===== src/rtl/ctrl_pkg.sv =====
// Shared Control Unit definitions: opcodes, FSM class indices, dispatcher
// state encoding and the class-to-one-hot helper.
package ctrl_pkg;

  localparam int unsigned N_FSM = 8;

  // RV32/RV64 major opcodes (insn[6:0])
  localparam logic [6:0] OP_OP      = 7'b0110011;
  localparam logic [6:0] OP_OP32    = 7'b0111011;
  localparam logic [6:0] OP_IMM     = 7'b0010011;
  localparam logic [6:0] OP_IMM32   = 7'b0011011;
  localparam logic [6:0] OP_AUIPC   = 7'b0010111;
  localparam logic [6:0] OP_LOAD    = 7'b0000011;
  localparam logic [6:0] OP_STORE   = 7'b0100011;
  localparam logic [6:0] OP_BRANCH  = 7'b1100011;
  localparam logic [6:0] OP_JAL     = 7'b1101111;
  localparam logic [6:0] OP_JALR    = 7'b1100111;
  localparam logic [6:0] OP_LUI     = 7'b0110111;
  localparam logic [6:0] OP_LOADFP  = 7'b0000111;
  localparam logic [6:0] OP_STOREFP = 7'b0100111;
  localparam logic [6:0] OP_FP      = 7'b1010011;
  localparam logic [6:0] OP_FMADD   = 7'b1000011;
  localparam logic [6:0] OP_FMSUB   = 7'b1000111;
  localparam logic [6:0] OP_FNMSUB  = 7'b1001011;
  localparam logic [6:0] OP_FNMADD  = 7'b1001111;

  // Specialised FSM indices
  localparam logic [2:0] CLS_ALU    = 3'd0;
  localparam logic [2:0] CLS_LOAD   = 3'd1;
  localparam logic [2:0] CLS_STORE  = 3'd2;
  localparam logic [2:0] CLS_BRANCH = 3'd3;
  localparam logic [2:0] CLS_JUMP   = 3'd4;
  localparam logic [2:0] CLS_LUI    = 3'd5;
  localparam logic [2:0] CLS_FPMEM  = 3'd6;
  localparam logic [2:0] CLS_FPOP   = 3'd7;

  // Dispatcher states
  localparam logic [2:0] ST_IDLE      = 3'd0;
  localparam logic [2:0] ST_FETCH     = 3'd1;
  localparam logic [2:0] ST_WAIT_MEM  = 3'd2;
  localparam logic [2:0] ST_DECODE    = 3'd3;
  localparam logic [2:0] ST_ISSUE     = 3'd4;
  localparam logic [2:0] ST_WAIT_DONE = 3'd5;
  localparam logic [2:0] ST_TRAP      = 3'd6;

  function automatic logic [N_FSM-1:0] cls_onehot(input logic [2:0] c);
    logic [N_FSM-1:0] v;
    v    = '0;
    v[c] = 1'b1;
    return v;
  endfunction

endpackage


===== src/rtl/opclass_decode.sv =====
// Maps a major opcode to the index of the FSM that executes it.
module opclass_decode
  import ctrl_pkg::*;
(
  input  logic [6:0] insn,
  output logic [2:0] cls,
  output logic       valid
);

  // Opcode-to-class lookup; anything unlisted is undecodable
  always_comb begin
    cls   = CLS_ALU;
    valid = 1'b1;
    case (insn)
      OP_OP, OP_OP32, OP_IMM, OP_IMM32, OP_AUIPC: cls = CLS_ALU;
      OP_LOAD:                                    cls = CLS_LOAD;
      OP_STORE:                                   cls = CLS_STORE;
      OP_BRANCH:                                  cls = CLS_BRANCH;
      OP_JAL, OP_JALR:                            cls = CLS_JUMP;
      OP_LUI:                                     cls = CLS_LUI;
      OP_LOADFP, OP_STOREFP:                      cls = CLS_FPMEM;
      OP_FP, OP_FMADD, OP_FMSUB, OP_FNMSUB, OP_FNMADD: cls = CLS_FPOP;
      default:                                    valid = 1'b0;
    endcase
  end

endmodule


===== src/rtl/fsm_dispatch.sv =====
// Control Unit top sequencer: fetch, classify, start one FSM, wait for its
// done, count retirements, and trap on illegal opcodes or watchdog expiry.
module fsm_dispatch
  import ctrl_pkg::*;
#(
  parameter int unsigned TIMEOUT = 64,
  parameter int unsigned CNT_W   = 32
) (
  input  logic             clk,
  input  logic             reset,
  input  logic             run,
  output logic             fetch_start,
  input  logic             mem_ready,
  input  logic [31:0]      mem_insn,
  output logic [31:0]      insn,
  output logic [N_FSM-1:0] start,
  input  logic [N_FSM-1:0] done,
  output logic [2:0]       sel_fsm,
  output logic             busy,
  output logic             illegal,
  output logic             timeout,
  output logic             spurious,
  output logic [CNT_W-1:0] retired
);

  localparam int unsigned     WD_W    = $clog2(TIMEOUT);
  localparam logic [WD_W-1:0] WD_LAST = WD_W'(TIMEOUT - 1);

  logic [2:0]       r_state;
  logic [31:0]      r_insn;
  logic [2:0]       r_sel;
  logic             r_illegal;
  logic             r_timeout;
  logic             r_spurious;
  logic [CNT_W-1:0] r_retired;
  logic [WD_W-1:0]  r_wdog;

  logic [2:0]       w_cls;
  logic             w_valid;
  logic [N_FSM-1:0] w_sel_hot;
  logic             w_done_own;
  logic             w_done_other;

  opclass_decode u_dec (
    .insn  (r_insn[6:0]),
    .cls   (w_cls),
    .valid (w_valid)
  );

  // Split incoming done pulses into the owner's and everyone else's
  always_comb begin
    w_sel_hot    = cls_onehot(r_sel);
    w_done_own   = |(done & w_sel_hot);
    w_done_other = |(done & ~w_sel_hot);
  end

  // Dispatcher state machine, instruction register, watchdog and flags
  always_ff @(posedge clk or posedge reset) begin
    if (reset) begin
      r_state    <= ST_IDLE;
      r_insn     <= '0;
      r_sel      <= '0;
      r_illegal  <= 1'b0;
      r_timeout  <= 1'b0;
      r_spurious <= 1'b0;
      r_retired  <= '0;
      r_wdog     <= '0;
    end else begin
      case (r_state)
        ST_IDLE: begin
          if (run) r_state <= ST_FETCH;
        end
        ST_FETCH: begin
          r_state <= ST_WAIT_MEM;
        end
        ST_WAIT_MEM: begin
          if (mem_ready) begin
            r_insn  <= mem_insn;
            r_state <= ST_DECODE;
          end
        end
        ST_DECODE: begin
          if (w_valid && (r_insn[1:0] == 2'b11)) begin
            r_sel   <= w_cls;
            r_state <= ST_ISSUE;
          end else begin
            r_illegal <= 1'b1;
            r_state   <= ST_TRAP;
          end
        end
        ST_ISSUE: begin
          r_wdog  <= '0;
          r_state <= ST_WAIT_DONE;
        end
        ST_WAIT_DONE: begin
          if (w_done_other) r_spurious <= 1'b1;
          // completion is checked first so a done on the last watchdog cycle still retires
          if (w_done_own) begin
            r_retired <= r_retired + CNT_W'(1);
            r_state   <= run ? ST_FETCH : ST_IDLE;
          end else if (r_wdog == WD_LAST) begin
            r_timeout <= 1'b1;
            r_state   <= ST_TRAP;
          end else begin
            r_wdog <= r_wdog + WD_W'(1);
          end
        end
        ST_TRAP: begin
          r_state <= ST_TRAP;
        end
        default: begin
          r_state <= ST_IDLE;
        end
      endcase
    end
  end

  // Strobes and status decoded from state and registers only
  always_comb begin
    fetch_start = (r_state == ST_FETCH);
    start       = (r_state == ST_ISSUE) ? w_sel_hot : '0;
    busy        = (r_state != ST_IDLE) && (r_state != ST_TRAP);
    insn        = r_insn;
    sel_fsm     = r_sel;
    illegal     = r_illegal;
    timeout     = r_timeout;
    spurious    = r_spurious;
    retired     = r_retired;
  end

endmodule


===== config.mk =====
export PLATFORM = ihp-sg13g2
export DESIGN_NAME = fsm_dispatch
export DESIGN_NICKNAME = d
export VERILOG_FILES = /design/src/rtl/ctrl_pkg.sv /design/src/rtl/opclass_decode.sv /design/src/rtl/fsm_dispatch.sv
export SDC_FILE = /design/constraint.sdc
export NUM_CORES = 1
export LEC_CHECK = 0
export ABC_CLOCK_PERIOD_IN_PS = 2400
export BUFFER_PORTS_ARGS = -buffer_cell sg13g2_buf_2
export CAP_MARGIN = 20
export CORE_ASPECT_RATIO = 0.5
export CORE_MARGIN = 20
export CORE_UTILIZATION = 53
export DETAILED_ROUTE_END_ITERATION = 10
export GPL_ROUTABILITY_DRIVEN = 0
export PLACE_DENSITY = 0.89
export SLEW_MARGIN = 20
export SYNTH_ARGS = -nofsm -noshare
export SYNTH_HDL_FRONTEND = slang
export SYNTH_HIERARCHICAL = 1
export SYNTH_SLANG_ARGS = --single-unit
export TNS_END_PERCENT = 20

===== constraint.sdc =====
create_clock -name clk -period 2.4 [get_ports clk]
set_clock_uncertainty 0.2 [all_clocks]
set_input_delay 0.36 -clock clk [delete_from_list [all_inputs] [get_ports clk]]
set_output_delay 0.36 -clock clk [all_outputs]
set_load 0.005 [all_outputs]

==> results of run 1 <==
## worst max-delay path by stage
stage | to | slack (ns)
detailed placement | insn[22]$_DFFE_PP0P_ | 0.59
global placement | retired[17]$_DFFE_PP0P_ | 0.64
finish | start[4] | 0.49
CTS | start[4] | 0.49
floorplan | illegal$_DFFE_PP0P_ | 0.26
global route | start[4] | 0.38
## logic make-up (layout without fill, tap and decap cells)
family	Yosys count	after routing
AOI/OAI and AO/OA	42	42
muxes	37	37
buffers and inverters	41	207
and+or+nand+nor	147	147
xor gates and xnor gates	32	32
DFF	79	79
## layout make-up
cell class | count | share of cell area [%]
multi-input combinational | 258 | 32.6
timing repair buffer | 167 | 15.8
inverter | 22 | 1.30
clock inverter | 1 | 0.0592
sequential | 79 | 42.1
clock buffer | 17 | 8.15
## synth_stat cells (all sizes together), types with 5 or more instances
cell,number
a21o,10
xnor2,10
buf,19
nand2b,11
a21oi,12
nor4,15
nand3,19
nand4,12
o21ai,14
nand2,19
nor2,30
dfrbpq,79
nand3b,5
nor3,22
inv,22
xor2,22
mux2,37
## layer usage
metal / share of wire (%) / wire length (µm) / track usage (%) / up-vias
Metal4: 2.7 / 382 / 0 / 0
Metal3: 40 / 5770 / 11.2 / 63
Metal5: 0 / 0 / 0 / -
Metal1: - / - / - / 1716
Metal2: 57 / 8160 / 21.7 / 1471
## power breakdown
| group | internal, W | switching (W) |
|---|---|---|
| clock network | 0.000997 | 0.000412 |
| registers | 0.00229 | 0.000189 |
| logic | 0.000585 | 0.000523 |
| total | 0.00387 | 0.00112 |
## sequential cells by signal, summed over array words and instances (netlist names)
register	flops
illegal	1
insn	32
r_state	3
r_wdog	6
retired	32
sel_fsm	3
spurious	1
timeout	1
## critical path, cell delays in order (launching register included)
cell	delay, ns
dfrbpq_1	0.18
buf_1	0.13
nand2b_1	0.20
nor2_1	0.18
nand2_1	0.16
nor3_1	0.11
buf_2	0.11
## per-stage QoR
step / hold WS [ns] / util [%] / worst slack, ns
3_5_place_dp: 0.0673 / 64.8 / 0.594
6_report: 0.0582 / 70.6 / 0.490
2_1_floorplan: 0.0603 / - / 0.261
3_3_place_gp: 0.0688 / 64.8 / 0.636
4_1_cts: 0.0449 / 70.6 / 0.488
5_1_grt: 0.0355 / 70.6 / 0.381
## layout by cell type (no fill, tap or decap), drive strengths merged
| master | n |
|---|---|
| buf | 184 |
| dfrbpq | 79 |
| mux2 | 37 |
| nor2 | 30 |
| inv | 23 |
| xor2 | 22 |
| nor3 | 22 |
| nand2 | 19 |
| nand3 | 19 |
| nor4 | 15 |
| o21ai | 14 |
| nand4 | 12 |
| a21oi | 12 |
| nand2b | 11 |
| a21o | 10 |
| xnor2 | 10 |
| nand3b | 5 |
| and4 | 4 |
| a22oi | 4 |
| or2 | 3 |
| nor2b | 3 |
| and2 | 2 |
| a221oi | 2 |
| and3 | 2 |
==> flow_metrics.tcl, run 1 <==
set metrics [dict create \
    vias_per_cell 5.97 \
    drv_fanout 1 \
    cts_buffers 17 \
    synth_comb_area_leader "simple AND/OR/NAND/NOR gates" \
    grt_usage_pct 7.82 \
    setup_viol 0 \
    die_w_um 205 \
    wl_per_cell_um 26.3 \
    power_density_mw_per_mm2 544 \
    io_pins 124 \
    cts.path.max_buffers 2 \
    cts_tree "built" \
    drc_errors 0 \
    row_count 21 \
    min_period_over_period_pct 79.6 \
    routed_wl_um 14300 \
    clock_sinks 79 \
    overflow 0 \
    synthDistinctLibCells 33 \
    cts_root_buf "buf_8" \
    end_kind "output pin" \
    die_y_um 122 \
    vdd_drop_max_mv 6.88 \
    initial_core_util_pct 55.1 \
    synth_area_leaders "dfrbpq_1, mux2_1, xor2_1, nor2_1, nor3_1" \
    violations "max-fanout violations" \
    reg2regPathDepth 6 \
    post-route-cell-area_mm2 0.00920 \
    layout.cells.non_filler 544 \
    min_period_ns 1.91 \
    min_path_type "in2reg" \
    ant_nets 0 \
    first_global_vias 3332 \
    dpl_cell_area_mm2 0.00844 \
    tightest_slew_ns 0.373 \
    antenna_found_initial 0 \
    startpoint "r_state[1]$_DFFE_PP0P_" \
    max_clock_freq_ghz 0.524 \
    hold_viol 0 \
    synth.yosys.warnings 4 \
    maxSlewHeadroom_pct 85.1 \
    post-cts-setup-buffers 0 \
    cts-htree-levels 4 \
    clk_pin_slew_ns 0.03 \
    fillCellCount 562 \
    synth_compound_area_share_pct 6.14 \
    p_leak_nw 315 \
    area_growth_pct 28.1 \
    synth-xor-area-share_pct 6.47 \
    hold_path_depth 2 \
    hold_path_end "insn[28]$_DFFE_PP0P_" \
    seq_area_mm2 0.00387 \
    multi_input_area_mm2 0.00300 \
    dp_cells 526 \
    ff2ff_setup_slack_ns 0.62 \
    synthSimpleGateAreaFrac_pct 19.8 \
    synth_nets 422 \
    vias 3250 \
    dp_hpwl_um 11300 \
    grt_pass1_wl_um 22100 \
    diodes 0 \
    tapCellCount 0 \
    hp-start "mem_insn[28]" \
    arrival_ns 1.35 \
    die_area_mm2 0.0250 \
    nets 589 \
    synth_top_area_share_pct 53.9 \
    synth_cells 378 \
    ys.flop_type "dfrbpq_1" \
    synthMuxAreaShare_pct 9.35 \
    finalSetupTns_ns 0 \
    yosysTopAreaCell "dfrbpq_1" \
    cts.repair.resized 0 \
    ys_seq_elements 79 \
    cp-start-kind "register" \
    r2r-start "retired[1]$_DFFE_PP0P_" \
    coreArea_mm2 0.0130 \
    grt_max_degree 17 \
    syn-cell-area_mm2 0.00718 \
    path_max_fanout 8 \
    syn_area_per_cell_um2 19.0 \
    cts_hold_buf 0 \
    crit_type "reg2out" \
    drt-pass1-iter-count 4 \
    slew_viol_final 0 \
    status "finished with violations" \
    numPortBuffers 123 \
    power_w 0.00500 \
    clk_latency_ns 0.29 \
    r2r-end "retired[30]$_DFFE_PP0P_" \
    seq_area_frac_synth_pct 53.9 \
    drtIter0Drc 137 \
    drv_cap 0 \
    rsz0062_at_grt "no" \
    required_ns 1.84 \
    layout-drive-gt1-share_pct 28.1 \
]
(Power assumes the default switching activity.)
==> inputs of run 2 (changes only) <==
--- a/config.mk
+++ b/config.mk
@@ -5,7 +5,7 @@
 export SDC_FILE = /design/constraint.sdc
 export NUM_CORES = 1
 export LEC_CHECK = 0
-export ABC_CLOCK_PERIOD_IN_PS = 2400
+export ABC_CLOCK_PERIOD_IN_PS = 1930
 export BUFFER_PORTS_ARGS = -buffer_cell sg13g2_buf_2
 export CAP_MARGIN = 20
 export CORE_ASPECT_RATIO = 0.5
==> constraint.sdc (replaced) <==
create_clock -name clk -period 1.93 [get_ports clk]
set_clock_uncertainty 0.2 [all_clocks]
set_input_delay 0.2895 -clock clk [delete_from_list [all_inputs] [get_ports clk]]
set_output_delay 0.2895 -clock clk [all_outputs]
set_load 0.005 [all_outputs]
==> run 2 against run 1 <==
- the run still ends with max-fanout violations unresolved
- first-iteration DRC count increased by 5.1%
- via count grew 6.0%
- hold slack improved by 0.018 ns
- non-clock buffer count grew 34
- combinational power rose by 30%
- design area increased by 5.9%
- sequential power grew 25%
- global-route usage is 0.91 points higher
- worst setup slack worse by 0.36 ns
- clock-buffer cell count is the same
- die area unchanged
- sequential share of layout area shrank 2.4 points
- highest routed layer unchanged
==> flow_metrics.tcl, run 2 (synthesized netlist as in run 1, its figures left out) <==
set metrics [dict create \
    status "finished with violations" \
    violations "max-fanout violations" \
    row_count 21 \
    drc_errors 0 \
    path_cells "buf_1 > and2_1 > mux2_1 > a221oi_1 > buf_1 > buf_1 > nand4_1 > a22oi_1" \
    layout.cells.non_filler 578 \
    cp-start-kind "register" \
    slew_viol_final 0 \
    cts-htree-levels 4 \
    clk_pin_slew_ns 0.03 \
    die_area_mm2 0.0250 \
    p_leak_nw 290 \
    cp_num_cells 8 \
    antenna_found_initial 0 \
    vias_per_cell 5.96 \
    drtIter0Drc 144 \
    max_clock_freq_ghz 0.555 \
    coreArea_mm2 0.0130 \
    drv_cap 0 \
    cts_root_buf "buf_8" \
    startpoint "sel_fsm[2]$_DFFE_PP0P_" \
    critPathMostFrequentCell "buf_1" \
    clk_latency_ns 0.29 \
    path_max_fanout 8 \
    wl_per_cell_um 27.5 \
    r2r-end "r_state[1]$_DFFE_PP0P_" \
    nets 623 \
    grt_max_degree 17 \
    area_growth_pct 35.7 \
    layout-drive-gt1-share_pct 27.0 \
    vdd_drop_max_mv 5.56 \
    layout_common_cells "buf_2, dfrbpq_1, buf_1, mux2_1, dlygate4sd3_1" \
    maxSlewHeadroom_pct 85.7 \
    die_w_um 205 \
    ant_nets 0 \
    reg2regPathDepth 8 \
    tapCellCount 0 \
    r2r-start "sel_fsm[2]$_DFFE_PP0P_" \
    drt-pass1-iter-count 4 \
    power_density_mw_per_mm2 645 \
    drv_fanout 1 \
    overflow 0 \
    vias 3446 \
    finalSetupTns_ns 0 \
    first_global_vias 3598 \
    cpPeakStageDelay_ns 0.24 \
    crit_type "reg2reg" \
    crit_family "buffers and inverters" \
    ff2ff_setup_slack_ns 0.13 \
    cts.path.max_buffers 2 \
    cts_tree "built" \
    power_w 0.00628 \
    io_pins 124 \
    dp_cells 528 \
    min_period_over_period_pct 93.4 \
    clock_sinks 79 \
    dp_hpwl_um 11600 \
    cts_buffers 17 \
    rsz0062_at_grt "no" \
    initial_core_util_pct 55.1 \
    post-cts-setup-buffers 0 \
    die_y_um 122 \
    setup_viol 0 \
    end_kind "register" \
    numPortBuffers 123 \
    crit_buf_inv 3 \
    arrival_ns 1.76 \
    min_period_ns 1.80 \
    diodes 0 \
    hold_viol 0 \
    routed_wl_um 15900 \
    grt_usage_pct 8.73 \
    crit_path_end "r_state[1]$_DFFE_PP0P_" \
    final_common_cell "buf_2" \
    crit_slowest_cell "a221oi_1" \
    required_ns 1.89 \
    grt_pass1_wl_um 24600 \
    tightest_slew_ns 0.359 \
    min_path_type "in2reg" \
]
## run 2: changes by cell type in the layout (fill, tap and decap cells not counted)
cell | previous run | this run
nor2b_2 | 1 | 2
buf_2 | 124 | 125
buf_1 | 42 | 43
inv_2 | 0 | 1
dlygate4sd3_1 | 0 | 32
inv_1 | 23 | 22
nor2b_1 | 2 | 1
## run 2: metal layers
| layer | vias to the layer above | track usage (%) | wire length (µm) |
|---|---|---|---|
| Metal1 | 1787 | - | - |
| Metal2 | 1579 | 24.7 | 9350 |
| Metal5 | - | 0 | 0 |
| Metal4 | 0 | 0.432 | 504 |
| Metal3 | 80 | 11.8 | 6060 |
## run 2: worst min path at each step
stage	endpoint	start	cells past startpoint
final	r_state[0]$_DFFE_PP0P_	run	3
after global routing	r_state[0]$_DFFE_PP0P_	run	3
after CTS	r_state[0]$_DFFE_PP0P_	run	3
after detailed placement	illegal$_DFFE_PP0P_	illegal$_DFFE_PP0P_	1
after global placement	retired[31]$_DFFE_PP0P_	retired[31]$_DFFE_PP0P_	1
after floorplan	r_wdog[5]$_DFFE_PP0P_	r_wdog[5]$_DFFE_PP0P_	2
## run 2: area by class of cell
class | instances | area [µm²]
fill | 538 | 3290
multi-input combinational | 258 | 3000
clock buffer | 17 | 749
sequential | 79 | 3870
timing repair buffer | 201 | 1990
inverter | 22 | 122
clock inverter | 1 | 5.44
## run 2: worst min-delay path, cell delays in order
cell	delay, ns
buf_2	0.07
o21ai_1	0.11
o21ai_1	0.06
## run 2: stage by stage
step                hold WS (ns)  util (%)  setup slack, ns  instance area, µm²
floorplan                 0.0603         -            0.449                7180
global placement          0.0657      64.9            0.201                8460
detailed placement        0.0760      64.9            0.148                8460
CTS                       0.0656      74.7           0.0365                9740
global route              0.0746      74.8           0.0185                9740
finish                    0.0758      74.8            0.127                9740
## run 2: where the power goes
group,switching [W],total (W),internal (W)
combinational,0.000671,0.00144,0.000766
sequential,0.000239,0.00309,0.00285
clock,0.000515,0.00175,0.00124
total,0.00143,0.00628,0.00486
## run 2: repair_timing
item	in CTS	in global routing
endpoints found under the hold margin	32	0
hold buffers	32	0
setup endpoints to repair	0	4
resized for setup	0	1
==> inputs of run 3 (changes only) <==
--- a/config.mk
+++ b/config.mk
@@ -13,6 +13,7 @@
 export CORE_UTILIZATION = 53
 export DETAILED_ROUTE_END_ITERATION = 10
 export GPL_ROUTABILITY_DRIVEN = 0
+export GPL_TIMING_DRIVEN = 0
 export PLACE_DENSITY = 0.89
 export SLEW_MARGIN = 20
 export SYNTH_ARGS = -nofsm -noshare
==> run 3 against run 2 <==
- the run still ends with max-fanout violations unresolved
- sequential share of layout area down 0.60 points
- critical path type unchanged
- utilization up 1.2 points
- power up 1.8%
- highest routed layer unchanged
- combinational power up 8%
- global-route usage up 0.35 points
- wire length up 8.1%
- via count up 4.9%
- register-to-register slack worse by 0.03 ns
- die area unchanged
==> flow_metrics.tcl, run 3 (synthesized netlist as in run 1, its figures left out) <==
set metrics [dict create \
    cp-start-kind "register" \
    grt_pass1_wl_um 25700 \
    drv_cap 0 \
    routed_wl_um 17200 \
    cts.path.max_buffers 2 \
    fillCellCount 497 \
    drtIter0Drc 172 \
    status "finished with violations" \
    die_w_um 205 \
    cts_root_buf "buf_8" \
    overflow 0 \
    path_cells "buf_1 > buf_2 > nand2_1 > nand3_1 > a221oi_1 > buf_2 > buf_2 > buf_2 > buf_4 > nand4_1 > a22oi_1" \
    seq_area_mm2 0.00387 \
    post-route-cell-area_mm2 0.00990 \
    diodes 0 \
    ant_nets 0 \
    nets 638 \
    cts-htree-levels 4 \
    tightest_slew_ns 0.286 \
    vdd_drop_max_mv 5.77 \
    die_y_um 122 \
    hold_path_depth 2 \
    area_growth_pct 37.8 \
    p_leak_nw 291 \
    cp_num_cells 11 \
    clk_pin_slew_ns 0.03 \
    setup_viol 0 \
    io_pins 124 \
    multi_input_area_mm2 0.00302 \
    final_common_cell "buf_2" \
    drt-pass1-iter-count 4 \
    coreArea_mm2 0.0130 \
    max_clock_freq_ghz 0.546 \
    vias 3614 \
    cts_tree "built" \
    clk_latency_ns 0.29 \
    die_area_mm2 0.0250 \
    dp_hpwl_um 12400 \
    maxSlewHeadroom_pct 88.6 \
    path_max_fanout 8 \
    grt_max_degree 17 \
    vias_per_cell 6.09 \
    dpl_cell_area_mm2 0.00855 \
    antenna_found_initial 0 \
    numPortBuffers 123 \
    min_path_type "in2reg" \
    power_density_mw_per_mm2 646 \
    hold_viol 0 \
    layout_common_cells "buf_2, dfrbpq_1, buf_1, mux2_1, dlygate4sd3_1" \
    first_global_vias 3678 \
    clock_sinks 79 \
    crit_buf_inv 6 \
    end_kind "register" \
    violations "max-fanout violations" \
    crit_slowest_cell "dfrbpq_2" \
    ff2ff_setup_slack_ns 0.1 \
    slew_viol_final 0 \
    r2r-start "sel_fsm[2]$_DFFE_PP0P_" \
    min_period_over_period_pct 94.9 \
    cts_buffers 17 \
    hp-start "mem_insn[17]" \
    hold_path_end "insn[17]$_DFFE_PP0P_" \
    tapCellCount 0 \
    row_count 21 \
    power_w 0.00640 \
    drc_errors 0 \
    crit_type "reg2reg" \
    cpPeakStageDelay_ns 0.21 \
    crit_family "buffers and inverters" \
    r2r-end "r_wdog[2]$_DFFE_PP0P_" \
    min_period_ns 1.83 \
    layout-drive-gt1-share_pct 28.5 \
    drv_fanout 1 \
    critPathMostFrequentCell "buf_2" \
    reg2regPathDepth 11 \
    grt_usage_pct 9.08 \
    wl_per_cell_um 29.0 \
    required_ns 1.89 \
    initial_core_util_pct 55.1 \
    arrival_ns 1.79 \
]
## run 3: cell types whose count changed in the layout (fill, tap and decap cells not counted), sizes merged
cell / before / now
buf: 186 / 203
dlygate4sd3: 32 / 30
## run 3: where the power goes
group          switching (W)  internal (W)  total, W
Clock               0.000514       0.00124   0.00175
Sequential          0.000239       0.00285   0.00309
Combinational       0.000726      0.000826   0.00155
Total                0.00148       0.00492   0.00640
## run 3: through the flow
step / utilization, % / setup TNS [ns] / instances / setup WS [ns] / hold WS [ns]
floorplan: - / 0 / 378 / 0.449 / 0.0603
global placement: 63.7 / 0 / 501 / 0.189 / 0.0661
detailed placement: 65.6 / -0.825 / 536 / -0.111 / 0.0762
CTS: 75.3 / 0 / 585 / 0.00423 / 0.000119
global route: 75.9 / -0.0105 / 593 / -0.0105 / 0.00437
finish: 75.9 / 0 / 593 / 0.0992 / 0.00698
## run 3: cell type report
cell class / count / share of cell area, %
clock buffer: 17 / 7.57
multi-input combinational: 258 / 30.5
inverter: 22 / 1.23
buffer: 19 / 1.93
timing repair buffer: 197 / 19.6
sequential: 79 / 39.1
clock inverter: 1 / 0.0550
## run 3: worst max path at each step
stage | startpoint | end | slack (ns)
after global placement | reset | retired[7]$_DFFE_PP0P_ | 0.19
final | sel_fsm[2]$_DFFE_PP0P_ | r_wdog[2]$_DFFE_PP0P_ | 0.1
after CTS | sel_fsm[2]$_DFFE_PP0P_ | r_wdog[2]$_DFFE_PP0P_ | 0.004
after detailed placement | sel_fsm[2]$_DFFE_PP0P_ | r_wdog[2]$_DFFE_PP0P_ | -0.11
after floorplan | sel_fsm[2]$_DFFE_PP0P_ | r_wdog[3]$_DFFE_PP0P_ | 0.45
after global routing | sel_fsm[2]$_DFFE_PP0P_ | r_wdog[2]$_DFFE_PP0P_ | -0.01
## run 3: layer usage
metal / wire, µm / track usage, % / part of all wire (%)
Metal2: 9870 / 26.0 / 57
Metal3: 6440 / 12.0 / 37
Metal5: 0 / 0 / 0
Metal4: 884 / 0.469 / 5.1
## run 3: repair_timing
item                                   CTS  global route
setup buffers                            1             8
setup endpoints to repair               25            34
pin swaps                                1             2
gates resized for setup                  4             8
endpoints found under the hold margin   30             0
hold buffers                            30             0
